$ cat config.mk
export PLATFORM = ihp-sg13g2
export DESIGN_NAME = shader_result_collector
export DESIGN_NICKNAME = d
export VERILOG_FILES = /design/src/rtl/shader_result_pkg.sv /design/src/rtl/shader_result_fifo.sv /design/src/rtl/shader_result_collector.sv
export SDC_FILE = /design/constraint.sdc
export NUM_CORES = 1
export LEC_CHECK = 0
export ABC_CLOCK_PERIOD_IN_PS = 1700
export BUFFER_PORTS_ARGS = -buffer_cell sg13g2_buf_4
export CAP_MARGIN = 5
export CORE_AREA = 35 35 393 396
export CTS_BUF_LIST = sg13g2_buf_2
export DETAILED_ROUTE_END_ITERATION = 6
export DIE_AREA = 0 0 428 431
export PLACE_DENSITY = 0.83
export SYNTH_ARGS = -nofsm -noshare
export SYNTH_HDL_FRONTEND = slang
export SYNTH_HIERARCHICAL = 1
export SYNTH_SLANG_ARGS = --single-unit
$ cat constraint.sdc
create_clock -name clk -period 1.7 [get_ports clk]
set_clock_uncertainty 0.05 [all_clocks]
set_input_delay 0.34 -clock clk [delete_from_list [all_inputs] [get_ports clk]]
set_output_delay 0.34 -clock clk [all_outputs]
set_load 0.01 [all_outputs]
$ cat src/rtl/shader_result_pkg.sv
// rtl/shader_result_pkg.sv - shared types and helpers for the shader result collector
package shader_result_pkg;

    localparam int WIDTH_DEF = 32;
    localparam int LANES_DEF = 4;

    typedef enum logic [1:0] {
        IDLE,
        SCALAR,
        LANE
    } ser_state_e;

    typedef struct packed {
        logic [WIDTH_DEF-1:0]           scalar;
        logic [WIDTH_DEF*LANES_DEF-1:0] vector;
    } result_t;

    // A single-lane build still needs a 1-bit lane index port.
    function automatic int lane_w(input int lanes);
        return (lanes > 1) ? $clog2(lanes) : 1;
    endfunction

endpackage

$ cat src/rtl/shader_result_fifo.sv
// rtl/shader_result_fifo.sv - synchronous FIFO of shader results
module shader_result_fifo
    import shader_result_pkg::*;
#(
    parameter type entry_t = result_t,
    parameter int  DEPTH   = 4
) (
    input  logic                   clk,
    input  logic                   rst_n,
    input  logic                   push,
    input  entry_t                 wdata,
    input  logic                   pop,
    output entry_t                 rdata,
    output logic                   full,
    output logic                   empty,
    output logic [$clog2(DEPTH):0] count
);

    localparam int PTR_W = $clog2(DEPTH);
    localparam int CW    = PTR_W + 1;

    entry_t            mem_q [DEPTH];
    logic [PTR_W-1:0]  wr_ptr_q;
    logic [PTR_W-1:0]  rd_ptr_q;
    logic [CW-1:0]     count_q;
    logic              do_push;
    logic              do_pop;

    assign full    = (count_q == CW'(DEPTH));
    assign empty   = (count_q == '0);
    assign count   = count_q;
    assign rdata   = mem_q[rd_ptr_q];
    assign do_push = push && !full;
    assign do_pop  = pop && !empty;

    // Storage is not reset; only the pointers define which entries are live.
    always_ff @(posedge clk) begin
        if (do_push) begin
            mem_q[wr_ptr_q] <= wdata;
        end
    end

    always_ff @(posedge clk or negedge rst_n) begin
        if (!rst_n) begin
            wr_ptr_q <= '0;
            rd_ptr_q <= '0;
            count_q  <= '0;
        end else begin
            if (do_push) begin
                wr_ptr_q <= wr_ptr_q + 1'b1;
            end
            if (do_pop) begin
                rd_ptr_q <= rd_ptr_q + 1'b1;
            end
            count_q <= count_q + CW'(do_push) - CW'(do_pop);
        end
    end

endmodule

$ cat src/rtl/shader_result_collector.sv
// rtl/shader_result_collector.sv - buffers shader results and serializes them into writeback beats
module shader_result_collector
    import shader_result_pkg::*;
#(
    parameter int WIDTH = WIDTH_DEF,
    parameter int LANES = LANES_DEF,
    parameter int DEPTH = 4,
    parameter int CNT_W = 16
) (
    input  logic                       clk,
    input  logic                       rst_n,
    input  logic                       valid,
    output logic                       ready,
    input  logic [WIDTH-1:0]           result_s,
    input  logic [WIDTH*LANES-1:0]     result_v,
    output logic                       wb_valid,
    input  logic                       wb_ready,
    output logic [WIDTH-1:0]           wb_data,
    output logic                       wb_is_scalar,
    output logic [lane_w(LANES)-1:0]   wb_lane,
    output logic                       wb_last,
    output logic [CNT_W-1:0]           result_cnt,
    output logic                       busy
);

    localparam int LANE_W = lane_w(LANES);
    localparam int CW     = $clog2(DEPTH) + 1;
    localparam logic [LANE_W-1:0] LAST_LANE = LANE_W'(LANES - 1);

    typedef struct packed {
        logic [WIDTH-1:0]       scalar;
        logic [WIDTH*LANES-1:0] vector;
    } entry_t;

    ser_state_e                   state_q, state_d;
    logic [LANE_W-1:0]            lane_q, lane_d;
    entry_t                       hold_q, hold_d;
    entry_t                       wdata, head;
    logic                         ready_q, ready_d;
    logic [CNT_W-1:0]             cnt_q;
    logic                         push, pop;
    logic                         fifo_full, fifo_empty;
    logic [CW-1:0]                fifo_count, count_next;
    logic [LANES-1:0][WIDTH-1:0]  lanes_d;

    logic                         wb_valid_q, wb_valid_d;
    logic [WIDTH-1:0]             wb_data_q, wb_data_d;
    logic                         wb_is_scalar_q, wb_is_scalar_d;
    logic [LANE_W-1:0]            wb_lane_q, wb_lane_d;
    logic                         wb_last_q, wb_last_d;

    assign wdata.scalar = result_s;
    assign wdata.vector = result_v;
    assign push         = valid && ready_q && !fifo_full;

    shader_result_fifo #(
        .entry_t (entry_t),
        .DEPTH   (DEPTH)
    ) u_fifo (
        .clk   (clk),
        .rst_n (rst_n),
        .push  (push),
        .wdata (wdata),
        .pop   (pop),
        .rdata (head),
        .full  (fifo_full),
        .empty (fifo_empty),
        .count (fifo_count)
    );

    always_comb begin
        state_d = state_q;
        lane_d  = lane_q;
        hold_d  = hold_q;
        pop     = 1'b0;
        case (state_q)
            IDLE: begin
                if (!fifo_empty) begin
                    hold_d  = head;
                    pop     = 1'b1;
                    state_d = SCALAR;
                end
            end
            SCALAR: begin
                if (wb_ready) begin
                    lane_d  = '0;
                    state_d = LANE;
                end
            end
            LANE: begin
                if (wb_ready) begin
                    if (lane_q != LAST_LANE) begin
                        lane_d = lane_q + 1'b1;
                    end else if (!fifo_empty) begin
                        // Reload straight from the last lane so results stream without a bubble.
                        hold_d  = head;
                        pop     = 1'b1;
                        state_d = SCALAR;
                    end else begin
                        state_d = IDLE;
                    end
                end
            end
            default: state_d = IDLE;
        endcase
    end

    assign lanes_d = hold_d.vector;

    // Beat outputs are derived from the next state so they can be registered.
    always_comb begin
        wb_valid_d     = (state_d != IDLE);
        wb_is_scalar_d = (state_d == SCALAR);
        wb_lane_d      = '0;
        wb_last_d      = 1'b0;
        wb_data_d      = '0;
        if (state_d == SCALAR) begin
            wb_data_d = hold_d.scalar;
        end else if (state_d == LANE) begin
            wb_lane_d = lane_d;
            wb_last_d = (lane_d == LAST_LANE);
            wb_data_d = lanes_d[lane_d];
        end
    end

    assign count_next = fifo_count + CW'(push) - CW'(pop);
    assign ready_d    = (count_next < CW'(DEPTH));

    always_ff @(posedge clk or negedge rst_n) begin
        if (!rst_n) begin
            state_q        <= IDLE;
            lane_q         <= '0;
            hold_q         <= '0;
            ready_q        <= 1'b0;
            cnt_q          <= '0;
            wb_valid_q     <= 1'b0;
            wb_data_q      <= '0;
            wb_is_scalar_q <= 1'b0;
            wb_lane_q      <= '0;
            wb_last_q      <= 1'b0;
        end else begin
            state_q        <= state_d;
            lane_q         <= lane_d;
            hold_q         <= hold_d;
            ready_q        <= ready_d;
            wb_valid_q     <= wb_valid_d;
            wb_data_q      <= wb_data_d;
            wb_is_scalar_q <= wb_is_scalar_d;
            wb_lane_q      <= wb_lane_d;
            wb_last_q      <= wb_last_d;
            if (push) begin
                cnt_q <= cnt_q + CNT_W'(1);
            end
        end
    end

    assign ready        = ready_q;
    assign wb_valid     = wb_valid_q;
    assign wb_data      = wb_data_q;
    assign wb_is_scalar = wb_is_scalar_q;
    assign wb_lane      = wb_lane_q;
    assign wb_last      = wb_last_q;
    assign result_cnt   = cnt_q;
    assign busy         = (fifo_count != '0) || (state_q != IDLE);

endmodule

## Word-level counts from Yosys, hierarchy flattened

Memory sizes are Yosys's and may differ from the RTL's.
Cells that the tools add are included.

- Register bits after elaboration: 225
- RAM bits: 640
- Input port bits: 164
- Output and inout bits: 55
- Logic and storage cells: 72
- Memories kept: 1

- Add/subtract/negate cells: 8
- Magnitude comparators: 2
- Equal/unequal tests: 7
- Muxes and demuxes: 28
- Reduce and logical (&&, ||, !) cells: 12

Memories:

| name | depth | bits a word | rd ports | clocked after memory_dff | write ports | line | RTL |
|---|---|---|---|---|---|---|---|
| u_fifo.mem_q | 4 | 160 | 1 | 0 | 1 | shader_result_fifo.sv:22 | `entry_t mem_q [DEPTH];` |

Operator list:

| operator | count |
|---|---|
| $mux W160 | 3 |
| $pmux W160 S2 | 1 |
| $mux W32 | 3 |
| $bmux W32 S2 | 1 |
| $mux W2 | 9 |
| $add A16 B1 Y16 const B | 1 |
| $mux W1 | 8 |
| $add A2 B1 Y2 const B | 3 |
| $add A3 B1 Y3 | 2 |
| $eq A2 B2 Y1 const B | 3 |
| $pmux W2 S3 | 1 |
| $sub A3 B1 Y3 | 2 |
| $eq A2 B1 Y1 const B | 2 |
| $logic_and A1 B1 Y1 | 4 |
| $pmux W2 S2 | 1 |
| $reduce_bool A2 Y1 | 2 |
| $eq A3 B3 Y1 const B | 1 |
| $logic_not A3 Y1 | 1 |
| $lt A2 B3 Y1 const B | 1 |
| $lt A3 B3 Y1 const B | 1 |
| $reduce_bool A3 Y1 | 1 |
| $logic_not A1 Y1 | 2 |
| $logic_not A2 Y1 | 1 |
| $ne A2 B2 Y1 const B | 1 |
| 2 further kinds | 2 |

## Logic depth before layout (Yosys ltp)

Gate-level depths: netlist of the first run.

- Depth after elaboration: 9
- Depth in mapped cells: 15
- Depth with buffers taken out: 9

## By module

The synthesis of the first run kept the hierarchy.

Modules (own cells, without submodules):

| module | times used | cells an instance | area an instance (µm²) | sequential area each (µm²) |
|---|---|---|---|---|
| shader_result_fifo | 1 | 1,609 | 53,328.8 | 31,695.8 |
| shader_result_collector | 1 | 653 | 16,576.1 | 10,630.6 |

## Worst setup path before layout of the first run

OpenSTA, ideal clock, no wires.

- Path type: register -> register
- Start point: reg u_fifo.count_q[1], in the netlist u_fifo/count[1]
- End point: reg u_fifo.count_q[1], in the netlist u_fifo/count[1]
- Setup time: 0.120 ns
- Arrival time: 1.431 ns
- Data required time: 1.530 ns
- Slack: 0.099 ns
- Stages on the path, launching flop included: 14
- Cells stage by stage: dfrbpq_1 buf_16 nor3_1 or2_1 a21oi_1 buf_2 buf_4 buf_4 buf_2 nor2b_1 and2_1 buf_1 o21ai_1 nor2b_1

- Longest elaborated chain between the ends: 7
- Elaborated cells between the ends (all ways): 13
- Classes of those cells: 2 x add/sub; 1 x eq/ne; 4 x mux; 6 x reduce/logical

Ends and longest elaborated chain:

| element | line | RTL |
|---|---|---|
| start: declaration | shader_result_fifo.sv:25 | `logic [CW-1:0] count_q;` |
| start signal: assignment | shader_result_fifo.sv:55 | `count_q <= count_q + CW'(do_push) - CW'(do_pop);` |
| $logic_not A3 Y1 * | shader_result_fifo.sv:30 | `assign empty = (count_q == '0);` |
| via fifo_empty | shader_result_collector.sv:42 | `logic fifo_full, fifo_empty;` |
| $mux W1 * | shader_result_collector.sv:78, shader_result_collector.sv:94 |  |
| $mux W1 | shader_result_collector.sv:92 | `if (lane_q != LAST_LANE) begin` |
| $mux W1 | shader_result_collector.sv:91 | `if (wb_ready) begin` |
| $pmux W1 S2 * | shader_result_collector.sv:76 | `case (state_q)` |
| via pop | shader_result_collector.sv:41 | `logic push, pop;` |
| $logic_and A1 B1 Y1 * | shader_result_fifo.sv:34 | `assign do_pop = pop && !empty;` |
| $sub A3 B1 Y3 * | shader_result_fifo.sv:55 |  |

The timed path passes the listed nets; every way through them passes the cells marked *.
A chain may end at the register's enable or synchronous reset.

==> insert_results.sql, run 1 <==
INSERT INTO impl_metrics (metric_group, metric, value, unit) VALUES
('critical_path', 'critPathMaxFanout', '8', ''),
('sta', 'slew_violations', '0', ''),
('logic_synthesis', 'synth.area.top_cells', 'sg13g2_dfrbpq_1, sg13g2_mux2_1, sg13g2_mux4_1, sg13g2_buf_16, sg13g2_buf_8', ''),
('sta', 'finalHoldViolations', '0', ''),
('floorplanning', 'ios', '219', ''),
('logic_synthesis', 'syn-mean-instance-area', '30.90', 'um2'),
('clock_tree', 'tritoncts_clock_tree', 'built', ''),
('pwr', 'powerDensity', '954.8', 'mW/mm2'),
('pwr', 'worst_ir_drop_vdd', '10.85', 'mV'),
('status', 'violated_checks', 'max-fanout violations, negative setup slack', ''),
('logic_synthesis', 'synth_seq_area_share', '60.55', '%'),
('pwr', 'leakagePower', '3278', 'nW'),
('clock_tree', 'cts_made_buffers', '245', ''),
('grt', 'grt_antenna_before_repair', '7', ''),
('route', 'post_route_ant_nets', '0', ''),
('sta', 'fanout_violations', '1', ''),
('sta', 'tightestPinTransition', '379.7', 'ps'),
('route', 'detail_route.wirelength.metal2', '79.29', 'mm'),
('place', 'dp_slack', '-604.3', 'ps'),
('route', 'route.metal3.wl', '64.78', 'mm'),
('clock_tree', 'clock_transition_at_the_registers_of_the_reported_paths', '60', 'ps'),
('critical_path', 'cp_launch_type', 'flip-flop', ''),
('clock_tree', 'clk-insertion-delay-late', '780', 'ps'),
('place', 'place_inst', '3319', ''),
('sta', 'final_critical_path_setup_slack', '-125.5', 'ps'),
('route', 'drt_first_pass_iters', '5', ''),
('sta', 'fin_worst_hold_slack', '144.8', 'ps'),
('route', 'post_drt_via_cell_ratio', '5.984', ''),
('cells_and_area', 'syn2layout_area_growth', '24.92', '%'),
('floorplanning', 'area_inside_the_core_boundary', '0.1271', 'mm2'),
('logic_synthesis', 'syn_area', '0.06991', 'mm2'),
('grt', 'globalRouteOverflowTotal', '0', ''),
('logic_synthesis', 'post_synthesis_sequential_element_count', '864', ''),
('floorplanning', 'tapcell.inserted', '0', ''),
('floorplanning', 'die_h', '431', 'um'),
('clock_tree', 'cts_sinks', '864', ''),
('floorplanning', 'die_w', '428', 'um'),
('route', 'routed_wl', '147.7', 'mm'),
('critical_path', 'cp_data_arrival_time', '2410', 'ps'),
('logic_synthesis', 'synth.top_cell.area_share', '60.55', '%'),
('critical_path', 'end_kind', 'flip-flop', ''),
('sta', 'final_min_period_over_clock_period', '107.4', '%'),
('critical_path', 'critPathKind', 'flip-flop to flip-flop', ''),
('sta', 'final_period_minus_worst_setup_slack', '1825', 'ps'),
('sta', 'setup_repair_after_global_routing_missed_its_margin', 'yes', ''),
('logic_synthesis', 'yosys_warnings', '4', ''),
('cells_and_area', 'layoutNonFillerInstCount', '3986', ''),
('place', 'dp_hpwl', '110.9', 'mm'),
('sta', 'fmax', '547.8', 'MHz'),
('logic_synthesis', 'largest_area_contributor_in_the_synthesized_netlist', 'sg13g2_dfrbpq_1', ''),
('clock_tree', 'cts.htree.levels', '5', ''),
('sta', 'report.final.setup_viol', '7', ''),
('logic_synthesis', 'post_synth_num_cell_types', '35', ''),
('sta', 'slew_headroom', '84.86', '%'),
('grt', 'global_route.usage.total', '9.819', '%'),
('floorplanning', 'rows', '94', ''),
('place', 'gpl.final_weighted_congestion', '0.5295', ''),
('route', 'drt_drc_violations_left', '0', ''),
('floorplanning', 'starting_density_of_the_core', '55.02', '%'),
('status', 'result_of_the_run', 'complete, but fails checks', ''),
('route', 'vias', '23851', ''),
('cells_and_area', 'design.final.nets', '4032', ''),
('critical_path', 'timing.critical_path.required', '2290', 'ps'),
('grt', 'first_pass_grt_wire_length', '207.4', 'mm'),
('cells_and_area', 'drive_above_1_share', '20.08', '%'),
('cells_and_area', 'final_core_util', '68.73', '%'),
('route', 'first_iter_violations', '1281', ''),
('pwr', 'p_total', '0.08338', 'W'),
('route', 'metal4_wirelength', '3.572', 'mm'),
('job', 'cap_violations', '0', ''),
('grt', 'largest_net_degree_at_the_start_of_global_routing', '17', ''),
('logic_synthesis', 'primary_ff_master_synth', 'sg13g2_dfrbpq_1', ''),
('floorplanning', 'design.die.area', '0.1845', 'mm2'),
('clock_tree', 'ctsLongestPathBuffers', '4', ''),
('route', 'routed_wire_length_per_instance', '37.06', 'um'),
('clock_tree', 'clk_root_buffer_cell', 'sg13g2_buf_2', ''),
('place', 'portBuffers', '218', ''),
('worst_hold_path', 'holdCritPathClass', 'input pin to flip-flop', ''),
('grt', 'first_global_vias', '25570', ''),
('logic_synthesis', 'synthCells', '2262', '');
## cell usage in the layout (no fill, tap or decap), drive strengths merged
cell           n
nand4          3
tiehi        640
xnor2         18
and4           2
nor2b          4
a21oi          7
dlygate4sd3  263
inv          118
nand3b         3
buf          869
nor2          39
a221oi        26
o21ai         29
a22oi          6
and2           5
nand2         50
or2            2
and3           3
nand3          9
nor3           9
nand2b         5
dfrbpq       864
mux4         160
xor2           5
a21o           1
mux2         839
antennanp      7
## cell type report
cell class / count / area [um2]
Clock inverter: 109 / 631.4
Multi-Input combinational cell: 1225 / 23650
Timing Repair Buffer: 883 / 13670
Sequential cell: 864 / 42380
Antenna cell: 7 / 38.10
Fill cell: 5018 / 39730
Inverter: 9 / 50.80
Tie cell: 640 / 4645
Clock buffer: 249 / 2259
## worst max-delay path: stages (launching register included)
cell	delay (ps)
sg13g2_dfrbpq_2	210
sg13g2_buf_2	90
sg13g2_nor3_2	40
sg13g2_or2_1	140
sg13g2_a21oi_2	110
sg13g2_buf_8	110
sg13g2_buf_8	70
sg13g2_buf_8	80
sg13g2_buf_8	90
sg13g2_buf_8	80
sg13g2_mux2_1	180
sg13g2_a221oi_1	240
sg13g2_buf_2	140
sg13g2_o21ai_1	80
## repair_timing
item                                   in CTS  in global routing
setup endpoints to repair                  19                578
gates resized for setup                    24                125
endpoints found under the hold margin     682                309
pin swaps                                  11                 32
hold buffers                              163                100
setup buffers                               8                 34
## cells in the mapped netlist, types with 6 or more instances
library cell / n
sg13g2_buf_16: 58
sg13g2_nor3_1: 8
sg13g2_a221oi_1: 26
sg13g2_dfrbpq_1: 864
sg13g2_o21ai_1: 29
sg13g2_buf_2: 39
sg13g2_inv_1: 9
sg13g2_buf_1: 23
sg13g2_nand3_1: 9
sg13g2_a22oi_1: 6
sg13g2_buf_4: 23
sg13g2_buf_8: 20
sg13g2_nor2_1: 37
sg13g2_mux4_1: 160
sg13g2_xnor2_1: 18
sg13g2_nand2_1: 48
sg13g2_mux2_1: 839
## flip-flops by register name, summed over array words and instances (netlist names)
register,flops
wb_lane,2
u_fifo/count,3
wb_data,32
result_cnt,16
lane_q,2
state_q,2
ready,1
u_fifo/wr_ptr_q,2
u_fifo/rd_ptr_q,2
hold_q,160
wb_last,1
wb_valid,1
u_fifo/mem_q,640
## routing by layer
metal	vias up	global-route usage, %	share of wire (%)
Metal5	-	0	0.056
Metal4	16	0.1038	2.4
Metal3	488	16.04	44
Metal2	11449	23.88	54
Metal1	11898	-	-
## per-stage QoR
stage	cell area (um2)	TNS, ps
after global placement	78810	-701.4
after detailed placement	78820	-6899
after floorplan	74540	0
after CTS	84520	-177.1
final	87330	-318.6
after global routing	87330	-10280
## cell families (layout without fill, tap and decap cells)
group | after synthesis | count (layout) | share of synthesized area, %
muxes | 999 | 999 | 30.50
other | 1 | 647 | 0.01038
buffers and inverters | 172 | 1250 | 5.731
AOI/OAI and AO/OA | 69 | 69 | 1.134
xor gates and xnor gates | 23 | 23 | 0.4776
DFF | 864 | 864 | 60.55
and+or+nand+nor | 134 | 134 | 1.601
## worst paths after layout
check	from	end	slack (ps)	cells after the start
max reg2reg	u_fifo/count[2]	wb_data[27]	-130	13
max in group asynchronous	rst_n	hold_q[120]	820	5
min in group asynchronous	rst_n	wb_data[28]	230	3
min	result_v[126]	u_fifo/mem_q[1][126]	140	3
max	u_fifo/count[2]	wb_data[27]	-130	13
min reg2reg	result_cnt[15]	result_cnt[15]	230	1
## where the power goes
part | switching [W] | total, W | internal [W]
clock network | 0.00517 | 0.00828 | 0.00310
logic | 0.0123 | 0.0299 | 0.0176
registers | 0.00359 | 0.0453 | 0.0417
Power figures use the tool's default switching activity.
==> run 2: changes to the inputs <==
- ABC_CLOCK_PERIOD_IN_PS: 1700 -> 1800
- CORE_AREA: 35 35 393 396 -> 35 35 377 380
- DIE_AREA: 0 0 428 431 -> 0 0 412 415
- PLACE_DENSITY: 0.83 -> 0.87
- SYNTH_HIERARCHICAL: 1 -> default
- clock period: 1.7 -> 1.8 ns (I/O delays scaled with it)
==> insert_results.sql, run 2 <==
INSERT INTO impl_metrics (metric_group, metric, value, unit) VALUES
('status', 'result_of_the_run', 'complete, but fails checks', ''),
('status', 'violated_checks', 'max-fanout violations, negative setup slack', ''),
('logic_synthesis', 'largest_area_contributor_in_the_synthesized_netlist', 'sg13g2_dfrbpq_1', ''),
('logic_synthesis', 'post_synth_num_cell_types', '34', ''),
('cells_and_area', 'mostFrequentLayoutCell', 'sg13g2_dfrbpq_1', ''),
('sta', 'slew_headroom', '85.32', '%'),
('grt', 'grt_util_metal2', '28.62', '%'),
('sta', 'setup_repair_after_global_routing_missed_its_margin', 'yes', ''),
('grt', 'largest_net_degree_at_the_start_of_global_routing', '17', ''),
('clock_tree', 'tritoncts_clock_tree', 'built', ''),
('logic_synthesis', 'post_synthesis_sequential_element_count', '864', ''),
('clock_tree', 'ctsLongestPathBuffers', '4', ''),
('sta', 'fanout_violations', '1', ''),
('floorplanning', 'tapcell.inserted', '0', ''),
('cells_and_area', 'registers.top_by_ff_count', 'u_fifo.mem_q', ''),
('logic_synthesis', 'yosysMostFrequentCell', 'sg13g2_dfrbpq_1', ''),
('route', 'first_iter_violations', '1553', ''),
('logic_synthesis', 'syn_area', '0.07059', 'mm2'),
('worst_hold_path', 'holdCritPathClass', 'input pin to flip-flop', ''),
('critical_path', 'crit_path_top_delay_cell', 'sg13g2_nand3_1', ''),
('logic_synthesis', 'synthCells', '2437', ''),
('place', 'dp_slack', '-241.6', 'ps'),
('grt', 'grt_antenna_before_repair', '14', ''),
('critical_path', 'end_kind', 'output port', ''),
('cells_and_area', 'seq_area', '0.04234', 'mm2'),
('critical_path', 'timing.critical_path.required', '1390', 'ps'),
('route', 'post_route_ant_nets', '0', ''),
('clock_tree', 'clk_root_buffer_cell', 'sg13g2_buf_2', ''),
('route', 'drt_drc_violations_left', '0', ''),
('critical_path', 'critPathMaxFanout', '2', ''),
('grt', 'global_route.usage.total', '11.27', '%'),
('route', 'routed_wire_length_per_instance', '38.67', 'um'),
('place', 'dp_hpwl', '116.4', 'mm'),
('logic_synthesis', 'syn-mean-instance-area', '28.97', 'um2'),
('place', 'portBuffers', '218', ''),
('sta', 'fin_worst_hold_slack', '136.7', 'ps'),
('sta', 'tightestPinTransition', '368.1', 'ps'),
('logic_synthesis', 'synth.top_cell.area_share', '59.96', '%'),
('clock_tree', 'cts.htree.levels', '5', ''),
('logic_synthesis', 'yosys_warnings', '1', ''),
('critical_path', 'cpPeakStageDelay', '270', 'ps'),
('critical_path', 'worstPathCellList', 'buf_8, nor2_2, nand3_1, buf_4', ''),
('clock_tree', 'cts_made_buffers', '242', ''),
('logic_synthesis', 'synth_seq_area_share', '59.96', '%'),
('logic_synthesis', 'synth_commonest_cells', 'sg13g2_dfrbpq_1, sg13g2_mux2_1, sg13g2_mux4_1, sg13g2_buf_4, sg13g2_mux2_2', ''),
('cells_and_area', 'syn2layout_area_growth', '20.50', '%'),
('critical_path', 'worstPathBufferInverterCount', '2', ''),
('grt', 'globalRouteOverflowTotal', '0', ''),
('critical_path', 'critPathKind', 'flip-flop to output port', ''),
('floorplanning', 'design.die.area', '0.1710', 'mm2'),
('grt', 'grt_busiest_layer', 'Metal2', ''),
('sta', 'slew_violations', '0', ''),
('sta', 'finalHoldViolations', '0', ''),
('cells_and_area', 'final_cell_mix', 'sg13g2_dfrbpq_1, sg13g2_mux2_1, sg13g2_tiehi, sg13g2_buf_2, sg13g2_buf_4', ''),
('grt', 'grt_use_metal4', '0.5314', '%'),
('cells_and_area', 'drive_above_1_share', '19.69', '%'),
('route', 'drt_first_pass_iters', '5', ''),
('route', 'vias', '25179', ''),
('route', 'routed_wl', '155.0', 'mm'),
('route', 'post_drt_via_cell_ratio', '6.282', ''),
('critical_path', 'cp_launch_type', 'flip-flop', ''),
('pwr', 'leakagePower', '2689', 'nW'),
('clock_tree', 'clk-insertion-delay-late', '770', 'ps'),
('place', 'gpl.final_weighted_congestion', '0.5506', ''),
('floorplanning', 'die_w', '412', 'um'),
('floorplanning', 'ios', '219', ''),
('cells_and_area', 'largest_register_ffs', '640', ''),
('sta', 'report.final.setup_viol', '1', ''),
('sta', 'fmax', '524.8', 'MHz'),
('cells_and_area', 'design.final.nets', '4066', ''),
('cells_and_area', 'post_layout_instance_area', '0.08506', 'mm2'),
('pwr', 'powerDensity', '935.4', 'mW/mm2'),
('floorplanning', 'die_h', '415', 'um'),
('sta', 'final_min_period_over_clock_period', '105.9', '%'),
('critical_path', 'timing.critical_path.max_delay_family', 'simple AND/OR/NAND/NOR gates', ''),
('cells_and_area', 'layout.filler_cells', '4215', ''),
('pwr', 'worst_ir_drop_vdd', '10.32', 'mV'),
('cells_and_area', 'final_core_util', '73.16', '%'),
('floorplanning', 'rows', '90', ''),
('clock_tree', 'clock_transition_at_the_registers_of_the_reported_paths', '70', 'ps'),
('job', 'cap_violations', '0', ''),
('clock_tree', 'cts_sinks', '864', ''),
('grt', 'first_pass_grt_wire_length', '220.8', 'mm'),
('sta', 'final_period_minus_worst_setup_slack', '1906', 'ps'),
('logic_synthesis', 'primary_ff_master_synth', 'sg13g2_dfrbpq_1', ''),
('grt', 'first_global_vias', '26616', ''),
('floorplanning', 'area_inside_the_core_boundary', '0.1163', 'mm2'),
('grt', 'grt.metal3_usage', '17.10', '%'),
('floorplanning', 'starting_density_of_the_core', '60.72', '%'),
('logic_synthesis', 'synth.area.top_cells', 'sg13g2_dfrbpq_1, sg13g2_mux2_1, sg13g2_mux4_1, sg13g2_buf_8, sg13g2_mux2_2', ''),
('sta', 'final_critical_path_setup_slack', '-105.6', 'ps'),
('critical_path', 'cp_data_arrival_time', '1500', 'ps'),
('cells_and_area', 'multi_input_comb_area', '0.02456', 'mm2'),
('place', 'postPlaceCellArea', '0.07915', 'mm2');
run 2: cell types whose count changed in the layout (fill, tap and decap cells not counted), moves of 39 or more:
cell	delta
sg13g2_dlygate4sd3_1	-82
sg13g2_mux2_1	-77
sg13g2_mux2_2	+51
sg13g2_a22oi_1	+49
sg13g2_inv_1	+49
sg13g2_a21oi_1	+47
sg13g2_buf_8	-39
run 2: cells by family (layout without fill, tap and decap cells):
logic type,Yosys count,in the layout,synth area share (%)
muxes,973,973,29.68
xor gates and xnor gates,22,22,0.4524
DFF,864,864,59.96
buffers and inverters,239,1170,5.261
and+or+nand+nor,182,182,2.298
AOI/OAI and AO/OA,156,156,2.339
other,1,641,0.01028
run 2: cell type report:
type                    count  area share, %
clock buffers             243          2.592
tie cells                 640          5.460
inverters                  54         0.3519
flip-flops and latches    864          49.77
clock inverters           106         0.6953
diodes                      1       0.006399
repair buffers            767          12.25
multi-input cells        1333          28.87
run 2: worst reg2reg max path, stage by stage, from the launching register on:
cell and delay [ps]:
sg13g2_dfrbpq_2 230, sg13g2_nand3_1 120, sg13g2_a221oi_1 170, sg13g2_buf_2 140, sg13g2_buf_2 140, sg13g2_buf_8 110, sg13g2_buf_2 150, sg13g2_mux2_2 230
sg13g2_nand2_2 60, sg13g2_and2_1 100, sg13g2_a22oi_1 60
run 2: metal layers:
metal	vias up	routed length (um)
Metal5	-	132
Metal4	22	6788
Metal3	740	64350
Metal2	12268	83710
Metal1	12149	-
run 2: path summary, 6_finish.rpt:
check | slack [ps] | start | cells past startpoint | end
min reg2reg | 250 | result_cnt[14] | 1 | result_cnt[14]
min | 140 | result_s[5] | 3 | u_fifo.mem_q[1][133]
min in group asynchronous | 360 | rst_n | 3 | hold_q[60]
max reg2reg | 110 | lane_q[1] | 10 | wb_data[10]
max in group asynchronous | 850 | rst_n | 5 | hold_q[7]
max | -110 | state_q[1] | 4 | busy
run 2: where the power goes:
group,switching (W),total (W),internal (W)
registers,0.00360,0.0430,0.0394
logic,0.0125,0.0288,0.0163
clock network,0.00493,0.00778,0.00285
total,0.0210,0.0796,0.0585
run 2: what timing repair did:
action / in CTS / in global routing
setup buffers: 9 / 1
endpoints found under the setup margin: 12 / 64
pin swaps: 3 / 1
resized for setup: 11 / 7
hold endpoints to repair: 661 / 38
hold buffers: 163 / 18
run 2: metrics by stage:
stage,cells,TNS [ps],power (W)
6_report,4008,-105.6,0.07957
5_1_grt,4007,-281.4,0.08251
4_1_cts,3988,-104.6,0.07873
3_5_place_dp,3467,-6123,0.07102
3_3_place_gp,3465,-2269,0.06967
2_1_floorplan,3076,0,0.06328
==> run 3: changes to the inputs <==
- SKIP_CTS_REPAIR_TIMING: default -> 1
==> insert_results.sql, run 3 (synthesis results as in run 2) <==
INSERT INTO impl_metrics (metric_group, metric, value, unit) VALUES
('sta', 'final_critical_path_setup_slack', '-142.1', 'ps'),
('floorplanning', 'design.die.area', '0.1710', 'mm2'),
('route', 'routed_wire_length_per_instance', '38.36', 'um'),
('cells_and_area', 'syn2layout_area_growth', '20.50', '%'),
('cells_and_area', 'multi_input_comb_area', '0.02455', 'mm2'),
('clock_tree', 'clock_transition_at_the_registers_of_the_reported_paths', '70', 'ps'),
('place', 'dp_slack', '-241.6', 'ps'),
('sta', 'fmax', '514.9', 'MHz'),
('sta', 'final_period_minus_worst_setup_slack', '1942', 'ps'),
('critical_path', 'critPathKind', 'flip-flop to output port', ''),
('cells_and_area', 'drive_above_1_share', '19.61', '%'),
('pwr', 'leakagePower', '2683', 'nW'),
('route', 'route.metal3.wl', '64.18', 'mm'),
('status', 'result_of_the_run', 'complete, but fails checks', ''),
('floorplanning', 'die_h', '415', 'um'),
('clock_tree', 'cts_made_buffers', '242', ''),
('cells_and_area', 'registers.top_by_ff_count', 'u_fifo.mem_q', ''),
('status', 'violated_checks', 'max-fanout violations, negative setup slack', ''),
('cells_and_area', 'layoutNonFillerInstCount', '4010', ''),
('sta', 'report.final.setup_viol', '3', ''),
('critical_path', 'crit_path_top_delay_cell', 'sg13g2_nand3_1', ''),
('cells_and_area', 'design.final.nets', '4067', ''),
('critical_path', 'cpPeakStageDelay', '300', 'ps'),
('sta', 'finalHoldViolations', '0', ''),
('route', 'post_route_ant_nets', '0', ''),
('cells_and_area', 'largest_register_ffs', '640', ''),
('route', 'detail_route.wirelength.metal2', '83.27', 'mm'),
('critical_path', 'worstPathCellList', 'buf_8, nor2_1, nand3_1, buf_4', ''),
('place', 'portBuffers', '218', ''),
('grt', 'first_pass_grt_wire_length', '212.1', 'mm'),
('cells_and_area', 'mostFrequentLayoutCell', 'sg13g2_dfrbpq_1', ''),
('grt', 'globalRouteOverflowTotal', '0', ''),
('critical_path', 'timing.critical_path.required', '1390', 'ps'),
('route', 'drt_first_pass_iters', '5', ''),
('clock_tree', 'cts.htree.levels', '5', ''),
('place', 'dp_hpwl', '116.4', 'mm'),
('floorplanning', 'rows', '90', ''),
('critical_path', 'critPathMaxFanout', '5', ''),
('sta', 'setup_repair_after_global_routing_missed_its_margin', 'yes', ''),
('floorplanning', 'ios', '219', ''),
('sta', 'final_min_period_over_clock_period', '107.9', '%'),
('critical_path', 'end_kind', 'output port', ''),
('critical_path', 'cp_data_arrival_time', '1530', 'ps'),
('grt', 'first_global_vias', '25595', ''),
('route', 'first_iter_violations', '1498', ''),
('worst_hold_path', 'holdCritPathClass', 'input pin to flip-flop', ''),
('route', 'post_drt_via_cell_ratio', '6.270', ''),
('clock_tree', 'cts_sinks', '864', ''),
('job', 'cap_violations', '0', ''),
('pwr', 'worst_ir_drop_vdd', '16.11', 'mV'),
('cells_and_area', 'layout.filler_cells', '4237', ''),
('sta', 'slew_violations', '0', ''),
('place', 'place_inst', '3467', ''),
('cells_and_area', 'seq_area', '0.04234', 'mm2'),
('grt', 'grt_antenna_before_repair', '15', ''),
('clock_tree', 'clk-insertion-delay-late', '750', 'ps'),
('floorplanning', 'starting_density_of_the_core', '60.72', '%'),
('route', 'drt_drc_violations_left', '0', ''),
('clock_tree', 'tritoncts_clock_tree', 'built', ''),
('route', 'routed_wl', '153.8', 'mm'),
('clock_tree', 'clk_root_buffer_cell', 'sg13g2_buf_2', ''),
('cells_and_area', 'post_layout_instance_area', '0.08506', 'mm2'),
('grt', 'largest_net_degree_at_the_start_of_global_routing', '17', ''),
('sta', 'tightestPinTransition', '346.3', 'ps'),
('critical_path', 'timing.critical_path.max_delay_family', 'simple AND/OR/NAND/NOR gates', ''),
('floorplanning', 'tapcell.inserted', '0', ''),
('floorplanning', 'area_inside_the_core_boundary', '0.1163', 'mm2'),
('critical_path', 'cp_launch_type', 'flip-flop', ''),
('sta', 'slew_headroom', '86.19', '%'),
('floorplanning', 'die_w', '412', 'um'),
('place', 'gpl.final_weighted_congestion', '0.5506', ''),
('sta', 'fanout_violations', '1', ''),
('pwr', 'powerDensity', '935.1', 'mW/mm2'),
('cells_and_area', 'final_cell_mix', 'sg13g2_dfrbpq_1, sg13g2_mux2_1, sg13g2_tiehi, sg13g2_buf_2, sg13g2_buf_4', ''),
('route', 'metal4_wirelength', '6.174', 'mm'),
('clock_tree', 'ctsLongestPathBuffers', '4', ''),
('grt', 'global_route.usage.total', '10.86', '%'),
('place', 'postPlaceCellArea', '0.07915', 'mm2'),
('route', 'vias', '25141', ''),
('critical_path', 'worstPathBufferInverterCount', '2', '');
-- run 3: cell count changes in the layout (fill, tap and decap cells not counted) --
cell	before	now
sg13g2_dlygate4sd3_1	181	182
sg13g2_dfrbpq_2	7	6
sg13g2_dfrbpq_1	857	858
sg13g2_nor2_2	7	6
sg13g2_buf_1	163	164
sg13g2_antennanp	1	2
sg13g2_buf_8	65	64
sg13g2_nor2_1	5	6
-- run 3: path summary, 6_finish.rpt --
path | start | to | slack, ps | cells after the start
worst min register to register | result_cnt[14] | result_cnt[14] | 260 | 1
worst max register to register | lane_q[1] | wb_data[22] | -20 | 10
min in group asynchronous | rst_n | hold_q[155] | 390 | 3
worst min-delay path | result_v[33] | u_fifo.mem_q[2][33] | 160 | 3
worst max-delay path | state_q[1] | busy | -140 | 4
max in group asynchronous | rst_n | hold_q[7] | 850 | 5
-- run 3: worst register-to-register path: cells and delay by family, from the launching register on --
family / cells / stage delay [ps]
buf+inv: 5 / 620
compound gates: 3 / 460
flops: 1 / 250
mux: 1 / 220
simple gates: 1 / 130
-- run 3: final cells by class --
type / instances / area share, %
diodes: 2 / 0.01280
tie cells: 640 / 5.460
flip-flops and latches: 864 / 49.77
clock buffers: 243 / 2.592
multi-input cells: 1333 / 28.87
repair buffers: 768 / 12.25
inverters: 54 / 0.3519
clock inverters: 106 / 0.6953
-- run 3: metrics by stage --
step           power, W  hold slack [ps]  TNS (ps)  util [%]
2_1_floorplan   0.06328            229.2         0         -
3_3_place_gp    0.06967            231.8     -2269     68.06
3_5_place_dp    0.07102            233.1     -6123     68.08
4_1_cts         0.07835           -330.0    -573.0     70.48
5_1_grt         0.08244           -23.24    -995.3     73.16
6_report        0.07955            163.1    -169.4     73.16
-- run 3: metal layers --
layer   part of all wire [%]  vias to the layer above  global-route usage [%]
Metal2                    54                    12221                   27.01
Metal1                     -                    12151                       -
Metal3                    42                      742                   16.89
Metal5                  0.13                        -                       0
Metal4                   4.0                       27                  0.5581
-- run 3: report_power, final --
group	switching, W	internal (W)	total [W]
combinational	0.0125	0.0163	0.0288
sequential	0.00360	0.0394	0.0430
clock	0.00490	0.00284	0.00774
total	0.0210	0.0585	0.0795
